## src/rtl/tmds_if.sv

```systemverilog
// Pixel-side bundle for the TMDS encoder: sync/enable/pixel in,
// three 10-bit channel symbols out.
interface tmds_if;
    logic        vde;
    logic        hsync;
    logic        vsync;
    logic [23:0] i_data;
    logic [9:0]  tmds_b;
    logic [9:0]  tmds_g;
    logic [9:0]  tmds_r;

    modport master (
        output vde, hsync, vsync, i_data,
        input  tmds_b, tmds_g, tmds_r
    );

    modport slave (
        input  vde, hsync, vsync, i_data,
        output tmds_b, tmds_g, tmds_r
    );
endinterface

```

## src/rtl/tmds_encoder.sv

```systemverilog
// Three-channel DVI TMDS encoder: registered transition minimisation,
// then registered DC balancing with a per-channel running disparity.
module tmds_encoder #(
    parameter bit MONO = 1'b1
) (
    input  logic   pclk,
    input  logic   reset,
    tmds_if.slave  bus
);

    localparam logic [9:0] TOK00 = 10'b1101010100;

    function automatic logic [9:0] f_token(input logic [1:0] ctl);
        logic [9:0] tok;
        unique case (ctl)
            2'b00: tok = 10'b1101010100;
            2'b01: tok = 10'b0010101011;
            2'b10: tok = 10'b0101010100;
            2'b11: tok = 10'b1010101011;
        endcase
        return tok;
    endfunction

    logic r_de;
    logic r_hs;
    logic r_vs;

    always_ff @(posedge pclk or posedge reset) begin
        if (reset) begin
            r_de <= 1'b0;
            r_hs <= 1'b0;
            r_vs <= 1'b0;
        end else begin
            r_de <= bus.vde;
            r_hs <= bus.hsync;
            r_vs <= bus.vsync;
        end
    end

    logic [9:0] w_sym_out [3];

    for (genvar c = 0; c < 3; c++) begin : g_ch
        logic [7:0]        w_din;
        logic [1:0]        w_ctl;
        logic [3:0]        w_n1;
        logic              w_xnor;
        logic [8:0]        w_qm;
        logic [3:0]        w_ones;
        logic signed [4:0] w_bal;
        logic [8:0]        r_qm;
        logic signed [4:0] r_bal;
        logic [9:0]        r_sym;
        logic signed [4:0] r_cnt;
        logic [9:0]        w_sym;
        logic signed [4:0] w_cnt;
        logic signed [4:0] w_q8x2;
        logic signed [4:0] w_nq8x2;

        if (c == 0) begin : g_c0
            assign w_ctl = {r_vs, r_hs};
        end else begin : g_cx
            assign w_ctl = 2'b00;
        end

        if (c == 0 || MONO) begin : g_lo
            assign w_din = bus.i_data[7:0];
        end else begin : g_hi
            assign w_din = bus.i_data[8*c +: 8];
        end

        always_comb begin
            w_n1   = 4'($countones(w_din));
            w_xnor = (w_n1 > 4'd4) || (w_n1 == 4'd4 && !w_din[0]);
            w_qm   = '0;
            w_qm[0] = w_din[0];
            for (int i = 1; i < 8; i++) begin
                w_qm[i] = w_xnor ? ~(w_qm[i-1] ^ w_din[i])
                                 :  (w_qm[i-1] ^ w_din[i]);
            end
            w_qm[8] = ~w_xnor;
            w_ones  = 4'($countones(w_qm[7:0]));
            // N1 - N0 is precomputed here to shorten the stage-2 path
            w_bal   = {w_ones, 1'b0} - 5'd8;
        end

        always_ff @(posedge pclk or posedge reset) begin
            if (reset) begin
                r_qm  <= '0;
                r_bal <= '0;
            end else begin
                r_qm  <= w_qm;
                r_bal <= w_bal;
            end
        end

        assign w_q8x2  = {3'b000, r_qm[8], 1'b0};
        assign w_nq8x2 = {3'b000, ~r_qm[8], 1'b0};

        always_comb begin
            w_sym = TOK00;
            w_cnt = r_cnt;
            if (!r_de) begin
                w_sym = f_token(w_ctl);
                w_cnt = '0;
            end else if (r_cnt == 5'sd0 || r_bal == 5'sd0) begin
                w_sym = {~r_qm[8], r_qm[8],
                         r_qm[8] ? r_qm[7:0] : ~r_qm[7:0]};
                w_cnt = r_cnt + (r_qm[8] ? r_bal : -r_bal);
            end else if (r_cnt[4] == r_bal[4]) begin
                w_sym = {1'b1, r_qm[8], ~r_qm[7:0]};
                w_cnt = r_cnt + w_q8x2 - r_bal;
            end else begin
                w_sym = {1'b0, r_qm[8], r_qm[7:0]};
                w_cnt = r_cnt + r_bal - w_nq8x2;
            end
        end

        always_ff @(posedge pclk or posedge reset) begin
            if (reset) begin
                r_sym <= TOK00;
                r_cnt <= '0;
            end else begin
                r_sym <= w_sym;
                r_cnt <= w_cnt;
            end
        end

        assign w_sym_out[c] = r_sym;
    end

    assign bus.tmds_b = w_sym_out[0];
    assign bus.tmds_g = w_sym_out[1];
    assign bus.tmds_r = w_sym_out[2];

endmodule

```

## src/flat_wrapper.sv

```systemverilog
// flat-port wrapper written by rule: the top's interface ports become plain ports
module tmds_encoder_flat 
#(
    parameter bit MONO = 1'b1
)
  (pclk, reset, bus_vde, bus_hsync, bus_vsync, bus_i_data, bus_tmds_b, bus_tmds_g, bus_tmds_r);
  tmds_if bus_i ();
  input  logic pclk;
  input  logic reset;
  input wire logic [$bits(bus_i.vde)-1:0] bus_vde;
  input wire logic [$bits(bus_i.hsync)-1:0] bus_hsync;
  input wire logic [$bits(bus_i.vsync)-1:0] bus_vsync;
  input wire logic [$bits(bus_i.i_data)-1:0] bus_i_data;
  output wire logic [$bits(bus_i.tmds_b)-1:0] bus_tmds_b;
  output wire logic [$bits(bus_i.tmds_g)-1:0] bus_tmds_g;
  output wire logic [$bits(bus_i.tmds_r)-1:0] bus_tmds_r;
  assign bus_i.vde = bus_vde;
  assign bus_i.hsync = bus_hsync;
  assign bus_i.vsync = bus_vsync;
  assign bus_i.i_data = bus_i_data;
  assign bus_tmds_b = bus_i.tmds_b;
  assign bus_tmds_g = bus_i.tmds_g;
  assign bus_tmds_r = bus_i.tmds_r;
  tmds_encoder #(.MONO(MONO)) u_core (.pclk(pclk), .reset(reset), .bus(bus_i));
endmodule
```

## config.mk

```make
export PLATFORM = ihp-sg13g2
export DESIGN_NAME = tmds_encoder_flat
export DESIGN_NICKNAME = d
export VERILOG_FILES = /design/src/rtl/tmds_if.sv /design/src/rtl/tmds_encoder.sv /design/src/flat_wrapper.sv
export SDC_FILE = /design/constraint.sdc
export NUM_CORES = 1
export LEC_CHECK = 0
export ABC_AREA = 1
export BUFFER_PORTS_ARGS = -buffer_cell sg13g2_buf_2
export CORE_ASPECT_RATIO = 0.75
export CORE_MARGIN = 20
export CORE_UTILIZATION = 53
export CTS_CLUSTER_SIZE = 8
export DETAILED_ROUTE_END_ITERATION = 10
export GPL_TIMING_DRIVEN = 0
export PLACE_DENSITY = 0.83
export SLEW_MARGIN = 15
export SYNTH_ARGS = -nofsm -noshare
export SYNTH_HDL_FRONTEND = slang
export SYNTH_SLANG_ARGS = --single-unit
```

## constraint.sdc

```tcl
create_clock -name pclk -period 1.9 [get_ports pclk]
set_input_delay 0.285 -clock pclk [delete_from_list [all_inputs] [get_ports pclk]]
set_output_delay 0.285 -clock pclk [all_outputs]
set_load 0.01 [all_outputs]
```

# After elaboration in Yosys (flattened, before gate mapping)
# Cells that the tools add are included.
[op_classes] mux=28 n_reduce_logical=11 order_cmp=1 eq_ne=7 bitwise=17 n_addsub=31
[op_table] op="10-bit 2-to-1 mux" count=9
[op_table] op="5-bit 2-to-1 mux" count=10
[op_table] op="10-bit case mux with 4 select lines" count=1
[op_table] op="5-bit adder" count=6
[op_table] op="4-bit adder" count=5
[op_table] op="5-bit logical NOT" count=4
[op_table] op="1-bit by 1-bit adder with 2-bit output" count=8
[op_table] op="5-bit by 3-bit adder with 5-bit output" count=3
[op_table] op="5-bit by 3-bit subtractor with 5-bit output" count=3
[op_table] op="5-bit subtractor" count=3
[op_table] op="1-bit inverter" count=9
[op_table] op="8-bit 2-to-1 mux" count=1
[op_table] op="8-bit inverter" count=1
[op_table] op="1-bit 2-to-1 mux" count=7
[op_table] op="1-bit XOR" count=7
[op_table] op="5-bit negator" count=1
[op_table] op="5-bit by 4-bit subtractor with 5-bit output, second input constant" count=1
[op_table] op="2-bit == test, second input constant" count=2
[op_table] op="4-bit by 3-bit == test with 1-bit output, second input constant" count=1
[op_table] op="4-bit by 3-bit greater-than comparator with 1-bit output, second input constant" count=1
[op_table] op="1-bit logical OR" count=4
[op_table] op="2-bit by 2-bit adder with 3-bit output" count=1
[op_table] op="1-bit == test" count=3
[op_table] op="2-bit by 1-bit == test with 1-bit output, second input constant" count=1
[op_table] op="3 further kinds" count=3
[totals] out_inout_bits=30 word_cells=106 ff_bits=62

# Longest topological paths before layout
# Gate-level depths: netlist of the first run.
[depth] word_depth=29 depth_mapped=25 depth_no_buf=24

# Least setup slack after synthesis of the first run
# No wires, ideal clock.
[synth_path] kind="input-to-reg" startpoint="input port bus_i_data[5]" endpoint="register u_core.g_ch[0].r_bal[2]" t_arrival_ns=1.753 n_path_buf=1 slack_ns=0.023 setup_time_ns=0.124 required_time_ns=1.776 path_stages=17 cell_sequence="buf_8 > nand2_2 > xnor2_1 > xnor2_1 > nand2_2 > nand2b_1 > nand2_2 > nor2_2 > nand2_2 > nand2_2 > xor2_1 > nand4_1 > nand3_1 > nand2_1 > nand2_2 > nand2_2 > xor2_1"
[synth_via] elab_chain_len=29
[synth_lines] item="from (decl)" line="flat_wrapper.sv:13" rtl="input wire logic [$bits(bus_i.i_data)-1:0] bus_i_data;"
[synth_lines] item="branches (longest 27 deep; another with 4-bit adder)"
[synth_lines] item="4-bit adder (not written as such) *" line="tmds_encoder.sv:81" rtl="w_ones = 4'($countones(w_qm[7:0]));"
[synth_lines] item="5-bit by 4-bit subtractor with 5-bit output *" line="tmds_encoder.sv:83" rtl="w_bal = {w_ones, 1'b0} - 5'd8;"
[synth_lines] item="named net u_core.g_ch[0].w_bal[2]" line="tmds_encoder.sv:49" rtl="logic signed [4:0] w_bal;"
[synth_lines] item="to (signal assigned)" line="tmds_encoder.sv:92" rtl="r_bal <= w_bal;"
[synth_lines] item="to (decl)" line="tmds_encoder.sv:51" rtl="logic signed [4:0] r_bal;"
# Mark *: on every way through the listed nets, which the timed path passes.

# Worst setup path after layout of the first run
[layout_path] startpoint="input port bus_i_data[2]" endpoint="register u_core.g_ch[0].r_bal[2]"
# Same word-level chain as after synthesis.

==> results of run 1 <==
sequential cells by signal (all words and copies together), names as in the netlist, 4 cells and up:
| signal | flops |
|---|---|
| u_core.bus.tmds_b | 10 |
| u_core.g_ch.r_bal | 4 |
| u_core.g_ch.r_qm | 9 |
| u_core.bus.tmds_r | 9 |
| u_core.g_ch.r_cnt | 12 |
| u_core.bus.tmds_g | 10 |
per-stage QoR:
step / setup TNS (ps) / cells
after global routing: -166 / 589
after floorplan: 0 / 489
after CTS: 0 / 577
final: 0 / 589
after global placement: -1080 / 530
after detailed placement: -2920 / 552
worst paths after layout:
check                                               endpoint                               from  cells past startpoint  slack [ps]
max in group asynchronous     u_core.bus.tmds_b[6]$_DFF_PP1_                              reset                      6         950
setup reg to reg              u_core.bus.tmds_b[5]$_DFF_PP0_  u_core.g_ch[0].r_bal[2]$_DFF_PP0_                     14         100
min in group asynchronous  u_core.g_ch[2].r_cnt[3]$_DFF_PP0_                              reset                      3         320
hold / removal                         u_core.r_vs$_DFF_PP0_                          bus_vsync                      1          40
setup / recovery           u_core.g_ch[0].r_bal[2]$_DFF_PP0_                      bus_i_data[2]                     16          80
hold reg to reg               u_core.bus.tmds_b[9]$_DFF_PP1_              u_core.r_vs$_DFF_PP0_                      2         340
per-layer routing:
layer / routed length (um) / vias up / GRT usage
Metal1: - / 1805 / -
Metal2: 6870 / 1621 / 0.190
Metal3: 5740 / 127 / 0.120
Metal4: 680 / 6 / 0.00327
Metal5: 39 / - / 0
placed cells by master (no fill, tap or decap), types with 21 or more instances in the layout:
master	synthesis	layout
buf_2	0	45
nor2_1	43	41
inv_1	66	71
nand2_2	16	21
nand2_1	60	55
xnor2_1	46	46
a21oi_1	53	52
dfrbpq_1	57	57
o21ai_1	44	44
buf_1	15	41
final cells by class:
type	count	area [um2]
sequential	57	2790
fill	608	4280
buffer	16	156
clock inverter	7	38.1
multi-input combinational	348	3470
timing repair buffer	76	748
inverter	68	377
clock buffer	17	392
repair_timing:
| action | 4_1_cts | 5_1_grt |
|---|---|---|
| gates resized for setup | 5 | 22 |
| endpoints found under the setup margin | 21 | 22 |
| setup buffers | 1 | 12 |
| cloned | 0 | 0 |
| pin swaps | 0 | 21 |
kinds of logic (layout without fill, tap and decap cells):
group / count (synthesis) / count (layout) / synth area share
flops: 57 / 57 / 0.415
xor+xnor: 64 / 64 / 0.138
buf+inv: 84 / 184 / 0.0752
compound gates: 110 / 110 / 0.156
simple gates: 174 / 174 / 0.216
==> results by group, run 1 <==
Run status
  – Status: finished, violations left
  – Failing checks: max-fanout violations

Placement
  – Post-DP Area: 7270 um2
  – PortBufs: 41
  – HPWL Detailed: 10.3 mm
  – Gpl congestion: 0.513
  – Setup WS pre-CTS: -343 ps

Detailed routing
  – DR WL/cell: 22.6 um
  – Drt total wl: 13.3 mm
  – DRC: 0
  – Drt via density: 6.04
  – Final ANT Viol Nets: 0
  – Initial DRC count: 277
  – Drt pass-1 iters: 4
  – Routed vias: 3559

Floorplanning
  – Initial core utilization: 0.550
  – Core box area: 12200 um2
  – Die Area: 23400 um2
  – DIE WIDTH: 170 um
  – Tap cells: 0
  – IO Pins: 59
  – Rows: 25
  – Die height: 138 um

STA
  – Final Critical Period: 1820 ps
  – Final WS setup: 76.3 ps
  – Slew margin rel.: 0.904
  – Hold_ws: 42.9 ps
  – Max Fclk: 0.548 GHz
  – Setup violators final: 0
  – RSZ-0062 raised after global routing: yes
  – Clock skew: 13.4 ps
  – Final Cycle Share: 0.960
  – Max-fanout violation count: 1
  – Slew @ Worst Pin: 241 ps
  – Final Hold Fails: 0
  – Fin. max-slew vios: 0

Synth
  – Top cells by area, synth: dfrbpq_1 (41%), xnor2_1 (9.9%), a21oi_1 (7.1%)
  – Sequential share of the synthesized area: 0.415
  – Mean Syn Cell Area: 13.8 um2
  – Ys flop type: dfrbpq_1
  – Most instantiated library cell after synthesis: inv_1
  – Post-synth top cells: inv_1 (66), nand2_1 (60), dfrbpq_1 (57)
  – Synth top area share: 0.415
  – Synth unique cells: 29
  – Yosys warnings: 1
  – Yosys top cell by area: dfrbpq_1
  – Cell Area, Synth: 6740 um2
  – Mapped Nets: 518
  – Syn Inst Count: 489
  – #FFs+latches synth: 57

Final layout
  – Area delta synth->final: 18.3%
  – Post-route cell area: 7970 um2
  – Final Core Density: 0.651
  – Share of layout cells above drive strength 1: 0.177
  – Diode count: 0
  – Nets@finish: 613

Clock tree
  – Clock Path Buffers: 2
  – Cts hold-fix bufs: 0
  – Reg clk slew, reported paths: 30 ps
  – Num CTS Buffers: 17
  – Clock Sinks: 57
  – H-tree depth: 4
  – CTS tree: built
  – Worst-Skew Late Latency: 330 ps
  – Clk root buf: buf_4

Critical path
  – CP max stage cell: xor2_1
  – Crit-path max FO: 5
  – Worst Path Required: 2090 ps
  – Critical path's top delay family: simple AND/OR/NAND/NOR gates
  – CP most frequent cell: xor2_1
  – Critical path arrival: 2020 ps
  – Crit path kind: input pin to flip-flop
  – Crit start category: input pin
  – Nature of the critical path endpoint: flip-flop
  – Slowest stage delay, CP: 200 ps
  – Buffers and inverters on the worst path: 2
  – Worst path cell trace: buf_2 > xor2_1 > buf_2 > nand3_1 > nand3_1 > nand2_1 > nor3_2 > nand2_2 > nand2_2 > xor2_1 > nand3_1 > nand2_1 > xor2_1 > nand2_2 > a21oi_2 > xor2_1

Global routing
  – First-pass GRT wire length: 20.7 mm
  – Grt ovf: 0
  – Largest net degree at the start of global routing: 17
  – Initial antenna violation count: 0
  – Vias in the first global route: 3312
  – Tot GR Track Use: 0.0763

Worst hold path
  – Hold WC Path Type: input pin to flip-flop

Job
  – Max_cap viols: 0
Power of run 1 is not shown: default switching activity piles up to over one toggle a cycle in this logic, so the estimate is an artifact.
==> run 2, diff against run 1 <==
CORE_UTILIZATION = 37   (was 53)
PLACE_DENSITY = 0.62   (was 0.83)
==> run 2 against run 1 <==
Worst hold slack improved by 40 ps. Via count shrank 6.6%. Final cell count shrank 1.0%. The run still ends with max-fanout violations unresolved. Clock skew decreased by 6.5 ps. Non-clock buffer count decreased by 6. Sequential share of layout area down 1.4 points. First-iteration DRC count down 46%. Design area grew 4.1%. Die area up 31%. Utilization down 18 points.
==> results by group, run 2 (synthesis gave the netlist of run 1 again) <==
STA
  – Slew margin rel.: 0.896
  – Setup violators final: 0
  – Clock skew: 6.84 ps
  – Max Fclk: 0.558 GHz
  – RSZ-0062 raised after global routing: yes
  – Final Critical Period: 1790 ps
  – Max-fanout violation count: 1
  – Final Cycle Share: 0.942
  – Fin. max-slew vios: 0
  – Final Hold Fails: 0
  – Slew @ Worst Pin: 261 ps

Critical path
  – Critical path arrival: 1950 ps
  – CP most frequent cell: nand2_2
  – R2R Setup Slk: 170 ps
  – Worst Path Required: 2060 ps
  – Worst path cell trace: buf_16 > nand2_2 > xnor2_1 > xnor2_1 > nand2_2 > nand2b_1 > nand2_2 > nor2_2 > nand2_2 > nand2_2 > xor2_1 > nand3_1 > nand2_2 > xor2_1 > nand2_2 > a21oi_2 > xor2_1
  – Worst R2R End: u_core.bus.tmds_r[2]$_DFF_PP1_
  – CP max stage cell: xor2_1
  – Critical path origin: bus_i_data[4]
  – R2R depth: 13
  – Crit start category: input pin
  – Slowest stage delay, CP: 190 ps
  – Crit path kind: input pin to flip-flop
  – Worst Setup EP: u_core.g_ch[0].r_bal[2]$_DFF_PP0_
  – Nature of the critical path endpoint: flip-flop
  – Crit-path max FO: 4
  – FF-to-FF Start: u_core.g_ch[0].r_bal[3]$_DFF_PP0_

Detailed routing
  – Routed vias: 3325
  – Drt via density: 5.70
  – DR WL/cell: 21.6 um
  – Final ANT Viol Nets: 0
  – DRC: 0
  – Drt total wl: 12.6 mm
  – Initial DRC count: 149
  – Drt pass-1 iters: 5

Placement
  – Gpl congestion: 0.500
  – PortBufs: 41
  – HPWL Detailed: 10.0 mm

Floorplanning
  – Die height: 157 um
  – Initial core utilization: 0.382
  – Rows: 30
  – Core box area: 17600 um2
  – Die Area: 30700 um2
  – DIE WIDTH: 196 um
  – IO Pins: 59
  – Tap cells: 0

Final layout
  – Diode count: 0
  – Biggest register: u_core.g_ch.r_cnt
  – Share of layout cells above drive strength 1: 0.182
  – Most frequent cells in the layout: inv_1 (72), dfrbpq_1 (57), a21oi_1 (52)
  – Filler Cell Count: 1046
  – Commonest non-fill, non-tap cell in the layout: inv_1
  – Reg area: 2790 um2
  – Area delta synth->final: 23.2%
  – Nets@finish: 607
  – Max reg flops: 12
  – Final Core Density: 0.471
  – Area occupied by multi-input gates: 3490 um2

Run status
  – Status: finished, violations left
  – Failing checks: max-fanout violations

Global routing
  – Grt ovf: 0
  – First-pass GRT wire length: 20.0 mm
  – Initial antenna violation count: 0
  – Largest net degree at the start of global routing: 17
  – Vias in the first global route: 3417
  – Tot GR Track Use: 0.0563

Clock tree
  – Worst-Skew Late Latency: 290 ps
  – CTS tree: built
  – Num CTS Buffers: 17
  – Reg clk slew, reported paths: 30 ps
  – H-tree depth: 4
  – Clock Sinks: 57
  – Clock Path Buffers: 2
  – Clk root buf: buf_8

Worst hold path
  – Hold WC Path Type: input pin to flip-flop

Job
  – Max_cap viols: 0
==> run 2: worst min path at each step <==
stage,startpoint,to,cells after the start
4_1_cts,bus_hsync,u_core.r_hs$_DFF_PP0_,1
5_1_grt,bus_hsync,u_core.r_hs$_DFF_PP0_,1
3_3_place_gp,u_core.r_vs$_DFF_PP0_,u_core.bus.tmds_b[9]$_DFF_PP1_,2
3_5_place_dp,u_core.r_hs$_DFF_PP0_,u_core.bus.tmds_b[6]$_DFF_PP1_,2
2_1_floorplan,u_core.g_ch[1].r_qm[5]$_DFF_PP0_,u_core.bus.tmds_b[5]$_DFF_PP0_,1
6_report,bus_hsync,u_core.r_hs$_DFF_PP0_,1
==> run 2: repair_timing <==
item                       in CTS  in global routing
hold buffers                    0                  0
setup endpoints to repair      26                 25
setup buffers                   2                  6
resized for setup               7                 25
pin swaps                       1                 15
==> run 2: per-layer routing <==
metal	GRT usage	wire [um]
Metal2	0.133	6500
Metal3	0.0968	5920
Metal4	0	191
Metal5	0	2
==> run 2: layout make-up <==
cell class | instances | area share
buffer | 16 | 0.0195
multi-input combinational | 348 | 0.420
sequential | 57 | 0.336
clock inverter | 7 | 0.00459
inverter | 68 | 0.0453
timing repair buffer | 70 | 0.0840
clock buffer | 17 | 0.0903
==> run 2: metrics by stage <==
step                instance area (um2)  hold WS, ps  worst slack (ps)  cells  setup TNS (ps)
detailed placement                 7260          315              -320    551           -3550
CTS                                8080         58.9              29.4    577               0
global placement                   7110          338              -293    530           -2420
global route                       8300         46.4             -40.2    583           -96.8
finish                             8300         82.7               109    583               0
floorplan                          6740          303              23.2    489               0
==> run 2: worst max-delay path: cells and delay by family <==
family          cells  cell delay [ps]
buf+inv             1               50
xor+xnor            5              780
compound gates      1              100
simple gates       10              740
Power of run 2 is left out for the same reason.
